--- src/rtl/dcache_flush.sv ---
// Flush/invalidate engine for the 4-way dcache state array: walks every (set, way),
// writes back dirty+valid lines over a req/ack handshake and clears each live entry.
`ifndef D_INDEX_WIDTH
`define D_INDEX_WIDTH 8
`endif

module dcache_flush #(
    parameter int aw  = `D_INDEX_WIDTH,
    parameter int num = (1 << aw),
    parameter int dw  = 2
) (
    input  logic          clk,
    input  logic          rst,
    input  logic          flush_req,
    input  logic          inv_only,
    output logic          busy,
    output logic          done,
    output logic          st_en,
    output logic          st_we,
    output logic [aw-1:0] st_index,
    output logic [1:0]    st_way,
    output logic [dw-1:0] st_din,
    input  logic [dw-1:0] st_dout0,
    input  logic [dw-1:0] st_dout1,
    input  logic [dw-1:0] st_dout2,
    input  logic [dw-1:0] st_dout3,
    output logic          wb_req,
    output logic [aw-1:0] wb_index,
    output logic [1:0]    wb_way,
    input  logic          wb_ack,
    output logic [15:0]   wb_count
);

    typedef enum logic [2:0] {
        S_IDLE,
        S_READ,
        S_WB,
        S_CLEAR,
        S_NEXT,
        S_DONE
    } state_t;

    localparam logic [aw-1:0] LAST_IDX = aw'(num - 1);

    state_t          r_state;
    logic [aw-1:0]   r_idx;
    logic [1:0]      r_way;
    logic            r_inv;
    logic [15:0]     r_wb_count;
    logic [dw-1:0]   w_cur;

    always_comb begin
        w_cur = st_dout0;
        case (r_way)
            2'd1:    w_cur = st_dout1;
            2'd2:    w_cur = st_dout2;
            2'd3:    w_cur = st_dout3;
            default: w_cur = st_dout0;
        endcase
    end

    always_ff @(posedge clk) begin
        if (rst) begin
            r_state    <= S_IDLE;
            r_idx      <= '0;
            r_way      <= '0;
            r_inv      <= 1'b0;
            r_wb_count <= '0;
        end else begin
            case (r_state)
                S_IDLE: begin
                    if (flush_req) begin
                        r_idx      <= '0;
                        r_way      <= '0;
                        r_inv      <= inv_only;
                        r_wb_count <= '0;
                        r_state    <= S_READ;
                    end
                end
                // Dirty-but-invalid (2'b10) falls through to NEXT untouched.
                S_READ: begin
                    if (w_cur[1] && w_cur[0] && !r_inv)
                        r_state <= S_WB;
                    else if (w_cur[0])
                        r_state <= S_CLEAR;
                    else
                        r_state <= S_NEXT;
                end
                S_WB: begin
                    if (wb_ack) begin
                        if (r_wb_count != 16'hFFFF)
                            r_wb_count <= r_wb_count + 16'd1;
                        r_state <= S_CLEAR;
                    end
                end
                S_CLEAR: r_state <= S_NEXT;
                S_NEXT: begin
                    if (r_way != 2'd3) begin
                        r_way   <= r_way + 2'd1;
                        r_state <= S_READ;
                    end else if (r_idx != LAST_IDX) begin
                        r_way   <= 2'd0;
                        r_idx   <= r_idx + aw'(1);
                        r_state <= S_READ;
                    end else begin
                        r_state <= S_DONE;
                    end
                end
                S_DONE:  r_state <= S_IDLE;
                default: r_state <= S_IDLE;
            endcase
        end
    end

    assign busy     = (r_state != S_IDLE);
    assign done     = (r_state == S_DONE);
    assign st_en    = (r_state == S_READ) || (r_state == S_CLEAR);
    assign st_we    = (r_state == S_CLEAR);
    assign st_din   = '0;
    assign st_index = r_idx;
    assign st_way   = r_way;
    assign wb_req   = (r_state == S_WB);
    assign wb_index = r_idx;
    assign wb_way   = r_way;
    assign wb_count = r_wb_count;

endmodule

--- config.mk ---
export PLATFORM = asap7
export DESIGN_NAME = dcache_flush
export DESIGN_NICKNAME = d
export VERILOG_FILES = /design/src/rtl/dcache_flush.sv
export SDC_FILE = /design/constraint.sdc
export NUM_CORES = 1
export LEC_CHECK = 0
export BUFFER_PORTS_ARGS = -buffer_cell BUFx3_ASAP7_75t_R
export CORE_MARGIN = 2.5
export CORE_UTILIZATION = 41
export CORNER = WC
export DETAILED_ROUTE_END_ITERATION = 7
export HOLD_SLACK_MARGIN = 2.0
export PLACE_DENSITY = 0.69
export SLEW_MARGIN = 40
export SYNTH_ARGS = -nofsm -noshare
export SYNTH_HDL_FRONTEND = slang
export SYNTH_SLANG_ARGS = --single-unit
export TNS_END_PERCENT = 20
--- constraint.sdc ---
# times in ps, capacitances in fF
create_clock -name clk -period 618 [get_ports clk]
set_clock_uncertainty 20 [all_clocks]
set_input_delay 123.6 -clock clk [delete_from_list [all_inputs] [get_ports clk]]
set_output_delay 123.6 -clock clk [all_outputs]
set_load 1 [all_outputs]
Yosys cells after proc, flatten, opt, wreduce, memory -nomap -nowiden
Index checks and enable logic that the tools add are counted.
Widths: inputs -> output; s select.
- bits in writable memories: 0
- memories kept: 0
- latch bits: 0
- ROM bits: 0
- input bits: 13
- register bits after elaboration: 30
- output and inout port bits: 43
- logic and storage cells: 58
- $add $sub $neg: 3
- shifts and indexed selects: 0
- divide/modulo/power cells: 0
- bitwise gates (word level): 0
- multiplexer cells: 20
- reduce and logical (&&, ||, !) cells: 13
- multiply operators: 0
- equality and inequality tests: 17
- $lt $le $gt $ge: 0
- operator list (operator ; count):
    $mux 16 ; 3
    $pmux 16 s2 ; 1
    $mux 8 ; 3
    $mux 3 ; 6
    $add 16x1->16 const B ; 1
    $ne 16x16->1 const B ; 1
    $pmux 8 s2 ; 1
    $pmux 3 s5 ; 1
    $add 8x1->8 const B ; 1
    $ne 2x2->1 const B ; 4
    $ne 8x8->1 const B ; 1
    $reduce_and 4->1 ; 2
    $eq 3x2->1 const B ; 2
    $eq 3x3->1 const B ; 2
    $mux 2 ; 3
    $pmux 2 s3 ; 1
    $eq 2x2->1 const B ; 2
    $ne 2x1->1 const B ; 2
    $pmux 2 s2 ; 1
    $reduce_and 2->1 ; 2
    $reduce_bool 2->1 ; 2
    $eq 3x1->1 const B ; 1
    $logic_not 3->1 ; 1
    $ne 3x3->1 const B ; 1
    7 further kinds ; 8

Logic depth before layout (Yosys ltp)
Gate-level depths: netlist of the first run.
- word-level depth: 6
- gate-level depth with buffers: 9
- depth with buffers taken out: 6

Worst setup path before layout of the first run
Ideal clock, no wire load.
- kind: flip-flop to flip-flop
- start: register r_wb_count[6] (netlist: wb_count[6])
- end: register r_wb_count[6] (netlist: wb_count[6])
- arrival time: 449.0 ps
- data required time: 570.4 ps
- path slack: 121.5 ps
- path buffers: 2
- setup time: 27.6 ps
- stages on the path, launching flop included: 8
- period minus slack after synthesis: 496.5 ps
- cell sequence: DFFHQNx1 OR5x1 OR5x1 NOR2x1 BUFx6f OR3x1 AO32x1 BUFx2
- cells in the longest elaborated chain, start to end: 4
- elaborated cells on any way between the ends: 7
- classes of those cells: add/sub (1); eq/ne (2); mux (3); reduce/logical (1)
- ends and longest elaborated chain (what ; line ; source):
    start: declaration ; 49 ; logic [15:0] r_wb_count;
    start signal: assignment ; 92 ; r_wb_count <= r_wb_count + 16'd1;
    $add 16x1->16 ; 92 ;
    $mux 16 ; 91 ; if (r_wb_count != 16'hFFFF)
    $mux 16 ; 90 ; if (wb_ack) begin
    $pmux 16 s2 ; 70 ; case (r_state)
Parallel ways exist; a longest one is shown, timed or not. The select of a mux whose other input is x is not followed.
A chain may end at the register's enable or synchronous reset.

Worst setup path in the final report of the first run
- start: register r_state[2]
- end: output wb_req
- cells in the longest elaborated chain, start to end: 1
- ends and longest elaborated chain (what ; line ; source):
    start: declaration ; 45 ; state_t r_state;
    start signal: assignment ; 64 ; r_state <= S_IDLE;
    start signal: assignment ; 77 ; r_state <= S_READ;
    start signal: assignment ; 83 ; r_state <= S_WB;
    $eq 3x2->1 ; 122 ; assign wb_req = (r_state == S_WB);
    end: declaration ; 27 ; output logic wb_req,
Every way passes these cells.

==> qor.csv, run 1 <==
metric,value,unit
cap_violations,0,
end_kind,output pin,
crit_arrival,423,ps
status,completed,
cp.required,474,ps
fin_crit,566,ps
fmax,1.77,GHz
finalNonFillerCells,359,
vias,2305,
syn_inst,265,
powerDensity,3000,nW/um^2
place_inst,347,
setup_viol,0,
gp_congestion,0.533,
hp-class,flip-flop to flip-flop,
die_w,13.5,microns
hold_violations,0,
rr_worst_depth,7,
min_to,st_index[7],
via_per_inst,6.42,
root_buffer,BUFx2,
num-nets-final,311,
ys_ff_latch,30,
period_share,0.916,
timing_worst_slew_pin_value,135,ps
die-area,181,sq um
drive_gt1_frac,0.398,
ios,56,
ys.flop_type,DFFHQNx1,
fin_ws,51.9,ps
areaGrowthSynthToFinish,16.8,%
regToRegEndpoint,wb_count[7],
ant_nets,0,
wl_per_cell,1.88,microns
grt_usage,0.0452,
drt_wl_total,674,microns
drt_iter0_drc,40,
fp.coreArea,68.2,sq um
cts.sinks,30,
h-tree-depth,2,
ys_seq_area_frac,0.298,
die_height,13.5,microns
gr-total-overflow,0,
fin_setup_tns,0,ps
grt_pass1_wl,1.06,mm
hold_start,st_index[7],
cts_made_buffers,5,
whs_path_depth,1,
clock_path_buffers,2,
slew_headroom,0.578,
synth.distinct_cells,31,
yosysWarnings,1,
utilization,0.503,
drc,0,
start_kind,flip-flop,
pre_cts_ws,96.5,ps
crit_type,flip-flop to output pin,
grt_max_degree,18,
place_hpwl,534,microns
final_cell_mix,"57 x BUFx3, 41 x INVx1, 30 x DFFHQNx1, 24 x OR3x1, 17 x AND2x2",
layout_commonest_cell,BUFx3,
vdd_ir_drop_max,0.716,mV
start_util,0.430,
maxSlewViolCount,0,
regToRegSetupSlack,79,ps
io_buffers,53,
syn-cell-area,29.4,sq um
cts.clk_slew.worst_paths,49,ps
cts_resized,0,
worstSkewPairLatency,77,ps
postCtsHoldBufs,0,
crit_fanout,12,
synthArstFlopShare,0,
grt_setup_unrepaired,no,
antenna_cells,0,
reg2reg_from,r_state[2],
cts_tree,done,
cts_setup_buffers,0,
p_leak,502,nW
avgSynthCellArea,0.111,sq um
dr.pass1.iters,3,
grt_pass1_vias,2184,
row_count,30,
[worst max-delay path, cell delays in order (launching register included)]
cell and delay (ps):
DFFHQNx1 139, INVx1 53, OR3x1 64, INVx1 47
BUFx3 42
[Yosys cell counts (6+ instances only)]
master | number | share of area
OR3x1 | 24 | 0.071
OA21x2 | 12 | 0.042
BUFx2 | 26 | 0.065
NAND2x1 | 10 | 0.030
INVx1 | 41 | 0.061
AO32x1 | 8 | 0.032
AOI21x1 | 8 | 0.032
OR4x1 | 7 | 0.024
NOR2x1 | 14 | 0.042
OA211x2 | 9 | 0.036
AO21x1 | 12 | 0.036
AND3x1 | 6 | 0.018
BUFx3 | 6 | 0.018
AND2x2 | 17 | 0.051
DFFHQNx1 | 30 | 0.30
[where the power goes]
group          internal, mW  total, mW  switching [mW]
logic                0.0131     0.0257          0.0122
registers            0.0463     0.0478         0.00150
clock network        0.0133     0.0293          0.0160
[sequential cells by signal, indices dropped and copies added, names as in the netlist]
name	flops
wb_count	16
st_index	8
r_state	3
st_way	2
r_inv	1
[layer usage]
metal | routed length [microns] | part of all wire | up-vias | GRT usage
M1 | - | - | 952 | -
M2 | 255 | 0.38 | 1194 | 0.0935
M6 | 0 | 0 | 0 | 0
M3 | 303 | 0.45 | 124 | 0.0829
M7 | 0 | 0 | - | 0
M4 | 75 | 0.11 | 35 | 0.0253
M5 | 39 | 0.058 | 0 | 0.0197
[worst max path at each step]
stage / startpoint / to / slack, ps / cells past startpoint
global placement: wb_count[6] / wb_count[2] / 102 / 5
finish: r_state[2] / wb_req / 52 / 4
CTS: r_state[2] / wb_req / 50 / 4
global route: r_state[2] / wb_req / 28 / 4
detailed placement: wb_count[6] / wb_count[2] / 97 / 5
floorplan: wb_count[6] / wb_count[6] / 121 / 7
[per-stage QoR]
step / area [sq um] / hold WS (ps) / total power [mW]
final: 34.3 / 64.9 / 0.103
after global routing: 34.3 / 60.6 / 0.106
after CTS: 33.9 / 64.5 / 0.102
after detailed placement: 33.2 / 65.1 / 0.0747
after global placement: 33.2 / 63.8 / 0.0747
after floorplan: 29.4 / 60.9 / 0.0706
[cells by family (layout without fill, tap and decap cells)]
group,Yosys count,in the layout,share of synthesized area
xor gates and xnor gates,1,1,0.00546
buffers and inverters,75,108,0.153
and+or+nand+nor,101,101,0.325
AOI/OAI and AO/OA,57,57,0.217
other,1,2,0.00149
DFF,30,30,0.298
[final cells by class]
class                      count  area (sq um)
fill                         383          33.9
multi-input combinational    159          16.1
sequential                    30          8.75
timing repair buffer          59          5.13
inverter                      41          1.79
tap                           60          1.75
clock buffer                   8         0.714
tie                            2        0.0875
Power figures use the tool's default switching activity.
==> run 2: changes to the inputs <==
- BUFFER_PORTS_ARGS: -buffer_cell BUFx3_ASAP7_75t_R -> not set
- CORE_ASPECT_RATIO: not set -> 0.7
- DONT_BUFFER_PORTS: not set -> 1
- PLACE_DENSITY: 0.69 -> 0.62
- RECOVER_POWER: not set -> 100
==> run 2 against run 1 <==
  * Total power is 1.9% lower
  * Clock power rose by 6%
  * Design area shrank 14%
  * Combinational power decreased by 15%
  * Maximum frequency down 0.89%
  * Flip-flop and latch count stayed put
  * Routed wire length shrank 0.45%
  * Final cell count fell by 18%
  * Non-clock buffer count shrank 53
  * Setup slack worse by 5.1 ps
  * Critical path depth unchanged
  * Largest cell class unchanged
==> qor.csv, run 2 (synthesized netlist as in run 1, its figures left out) <==
metric,value,unit
status,completed,
drive_gt1_frac,0.264,
crit_arrival,428,ps
fmax,1.75,GHz
die-area,183,sq um
gr-total-overflow,0,
grt_pass1_vias,1917,
row_count,25,
ant_nets,0,
pwr-share-seq,0.475,
antenna_cells,0,
timing_worst_slew_pin_value,132,ps
setup_viol,0,
via_per_inst,7.50,
ios,56,
p_comb_frac,0.217,
regToRegSetupSlack,58,ps
areaGrowthSynthToFinish,-0.0988,%
maxSlewViolCount,0,
cp_common_cell,INVx1,
endpoint,wb_req,
slowest_delay,137,ps
wl_per_cell,2.27,microns
fin_crit,571,ps
cp.required,474,ps
fill_cells,356,
worstSkewPairLatency,76,ps
die_height,12.1,microns
startpoint,r_state[2],
drt_iter0_drc,90,
layout_commonest_cell,INVx1,
critPathTopFamily,buffers and inverters,
grt_setup_unrepaired,no,
clock_path_buffers,2,
grt_max_degree,18,
start_util,0.433,
p_leak,351,nW
final_cell_mix,"41 x INVx1, 30 x DFFHQNx1, 24 x OR3x1, 17 x AND2x2, 14 x NOR2x1",
top_layer_used,M5,
cts_setup_buffers,0,
drc,0,
stdcell_area,29.3,sq um
fp.coreArea,67.8,sq um
cts.sinks,30,
crit_buf_inv,3,
cts_resized,0,
period_share,0.924,
root_buffer,BUFx2,
switchingPower,28.6,uW
place_area,28.3,sq um
rr_worst_depth,7,
cts_made_buffers,5,
sw_frac_of_total,0.284,
largest_reg_flops,16,
finalNonFillerCells,296,
p_int,71.9,uW
cts.clk_slew.worst_paths,46,ps
h-tree-depth,2,
postCtsHoldBufs,0,
cts_tree,done,
cap_violations,0,
die_w,15.1,microns
dr.pass1.iters,4,
cp_num_cells,4,
crit_slowest_cell,DFFHQNx1,
vias,2219,
m2Wirelength,275,microns
utilization,0.433,
hp-class,primary input to flip-flop,
wl_m3,263,microns
p_clk_frac,0.309,
start_kind,flip-flop,
crit_fanout,12,
vdd_ir_drop_max,1.14,mV
num-nets-final,258,
place_hpwl,515,microns
place_inst,284,
gp_congestion,0.551,
slew_headroom,0.589,
drt_wl_total,671,microns
io_buffers,0,
fin_setup_tns,0,ps
worstPathCellList,"INVx1, OR3x1, INVx1, BUFx2",
hold_violations,0,
powerDensity,3440,nW/um^2
grt_pass1_wl,1.02,mm
wl_m4,92,microns
finalPower,101,uW
crit_type,flip-flop to output pin,
regToRegEndpoint,wb_count[7],
reg2reg_from,r_state[2],
end_kind,output pin,
grt_usage,0.0434,
run 2: changes by cell type in the layout (fill, tap and decap cells not counted):
cell	change
AND3x1	+1
AND3x2	-1
BUFx10	+1
BUFx2	+5
BUFx3	-57
BUFx4f	-2
run 2: layout make-up:
type / instances / area [sq um] / area share
tie cells: 2 / 0.0875 / 0.00298
clock buffers: 8 / 0.758 / 0.0258
well taps: 50 / 1.46 / 0.0497
multi-input cells: 159 / 16.1 / 0.547
repair buffers: 6 / 0.437 / 0.0149
inverters: 41 / 1.79 / 0.0611
flip-flops and latches: 30 / 8.75 / 0.298
run 2: power by group through the flow:
stage          Clock [mW]  Combinational [mW]  Sequential [mW]
2_1_floorplan           0              0.0217           0.0489
3_3_place_gp            0              0.0213           0.0498
3_5_place_dp            0              0.0213           0.0498
4_1_cts            0.0317              0.0215           0.0478
5_1_grt            0.0333              0.0231           0.0479
6_report           0.0311              0.0219           0.0478
run 2: routing by layer:
metal,vias up,track usage
M1,846,-
M2,1170,0.101
M3,148,0.0668
M4,55,0.0290
M5,0,0.0177
M6,0,0
M7,-,0
run 2: through the flow:
stage | worst slack (ps) | hold slack (ps)
finish | 46.8 | 9.38
global placement | 100 | 65.7
detailed placement | 98.3 | 65.4
CTS | 42.5 | 7.82
global route | 19.6 | 4.17
floorplan | 121 | 60.9
run 2: how the worst min path moves through the flow:
stage | start | to | slack, ps | cells past startpoint
floorplan | wb_count[15] | wb_count[15] | 61 | 1
CTS | rst | st_way[0] | 8 | 1
global placement | st_index[7] | st_index[7] | 66 | 1
detailed placement | st_index[7] | st_index[7] | 65 | 1
finish | rst | st_way[0] | 9 | 1
global route | rst | st_way[0] | 4 | 1
run 2: worst reg2reg max path: stages (launching register included):
cell and delay, ps:
DFFHQNx1 134, AND3x1 70, AND2x2 44, OR4x1 69, BUFx2 50, BUFx2 52
OR4x2 73, AOI211x1 24
==> run 3: changes to the inputs <==
- PLACE_DENSITY: 0.62 -> 0.64
- clock period: 618 -> 470 ps (I/O delays scaled with it)
==> run 3 against run 2 <==
  * Count of clock-buffer cells in the layout fell by 2
  * Sequential power up 29%
  * Worst hold slack improved by 1.9 ps
  * Largest cell class unchanged
  * Critical path type is now flip-flop to flip-flop
  * Highest routed layer unchanged
==> qor.csv, run 3 (synthesized netlist as in run 1, its figures left out) <==
metric,value,unit
end_kind,flip-flop,
drt_wl_total,703,microns
wl_m3,272,microns
crit_type,flip-flop to flip-flop,
cts.sinks,30,
utilization,0.464,
hp-class,primary input to flip-flop,
slowest_delay,94,ps
wl_m4,92,microns
start_kind,flip-flop,
vias,2314,
ant_nets,0,
areaGrowthSynthToFinish,7.10,%
fp.coreArea,67.8,sq um
cap_violations,0,
ios,56,
worstSkewPairLatency,74,ps
grt_pass1_vias,2047,
vdd_ir_drop_max,1.13,mV
h-tree-depth,2,
place_area,30.5,sq um
fin_setup_tns,0,ps
largest_reg_flops,16,
drt_iter0_drc,61,
place_inst,313,
cts.clk_slew.worst_paths,44,ps
fill_cells,357,
io_buffers,0,
cts_tree,done,
antenna_cells,0,
crit_arrival,492,ps
m2Wirelength,304,microns
place_hpwl,541,microns
critPathTopFamily,simple AND/OR/NAND/NOR gates,
crit_buf_inv,2,
fin_ws,7.74,ps
slew_headroom,0.619,
seq_area,8.75,sq um
stdcell_area,31.4,sq um
start_util,0.433,
row_count,25,
die_w,15.1,microns
pre_cts_ws,23.2,ps
timing_worst_slew_pin_value,122,ps
hold_violations,0,
final_cell_mix,"40 x INVx1, 39 x BUFx2, 30 x DFFHQNx1, 24 x OR3x1, 17 x AND2x2",
maxSlewViolCount,0,
drc,0,
finalNonFillerCells,325,
status,completed,
p_leak,398,nW
worstPathCellList,"BUFx2, AND3x2, AND2x2, OR4x1, BUFx6f, OR4x2, AOI211x1",
gr-total-overflow,0,
clock_path_buffers,2,
via_per_inst,7.12,
setup_viol,0,
multi_input_comb_area,16.1,sq um
grt_max_degree,18,
fin_crit,462,ps
top_layer_used,M5,
period_share,0.984,
crit_fanout,17,
crit_slowest_cell,DFFHQNx1,
gp_congestion,0.578,
layout_commonest_cell,INVx1,
grt_usage,0.0462,
wl_per_cell,2.16,microns
root_buffer,BUFx2,
fmax,2.16,GHz
drive_gt1_frac,0.349,
num-nets-final,289,
grt_pass1_wl,1.08,mm
die-area,183,sq um
powerDensity,4000,nW/um^2
grt_setup_unrepaired,no,
cp.required,500,ps
cts_made_buffers,5,
die_height,12.1,microns
dr.pass1.iters,2,
==> run 3: metal layers <==
layer  vias up  GRT usage
M7           -          0
M6           0          0
M4          49     0.0290
M2        1205      0.112
M5           0     0.0153
M3         154     0.0722
M1         906          -
==> run 3: timing repair <==
item / in CTS / in global routing
gates resized for setup: 2 / 0
hold buffers: 1 / 0
endpoints found under the hold margin: 6 / 0
setup buffers: 4 / 1
setup endpoints to repair: 1 / 1
==> run 3: area by class of cell <==
| cell class | count | area share |
|---|---|---|
| Sequential cell | 30 | 0.278 |
| Timing Repair Buffer | 37 | 0.0890 |
| Tap cell | 50 | 0.0464 |
| Multi-Input combinational cell | 159 | 0.511 |
| Tie cell | 2 | 0.00278 |
| Clock buffer | 6 | 0.0153 |
| Inverter | 41 | 0.0575 |
==> run 3: power by group <==
group	internal [mW]	leakage [nW]	switching, mW
clock network	0.0115	6.60	0.0192
logic	0.0161	316	0.0169
registers	0.0609	76.0	0.000837
==> run 3: per-stage QoR <==
step           hold WS (ps)  power (mW)
5_1_grt                7.23       0.130
3_3_place_gp           65.9      0.0958
2_1_floorplan          60.9      0.0927
3_5_place_dp           65.8      0.0958
6_report               11.2       0.126
4_1_cts                10.1       0.126
==> run 3: final timing paths <==
path	cells past startpoint	start	slack (ps)	end
worst max-delay path	7	r_state[2]	8	wb_count[7]
worst min-delay path	2	rst	11	wb_count[9]
worst max register to register	7	r_state[2]	8	wb_count[7]
worst min register to register	1	st_index[7]	65	st_index[7]
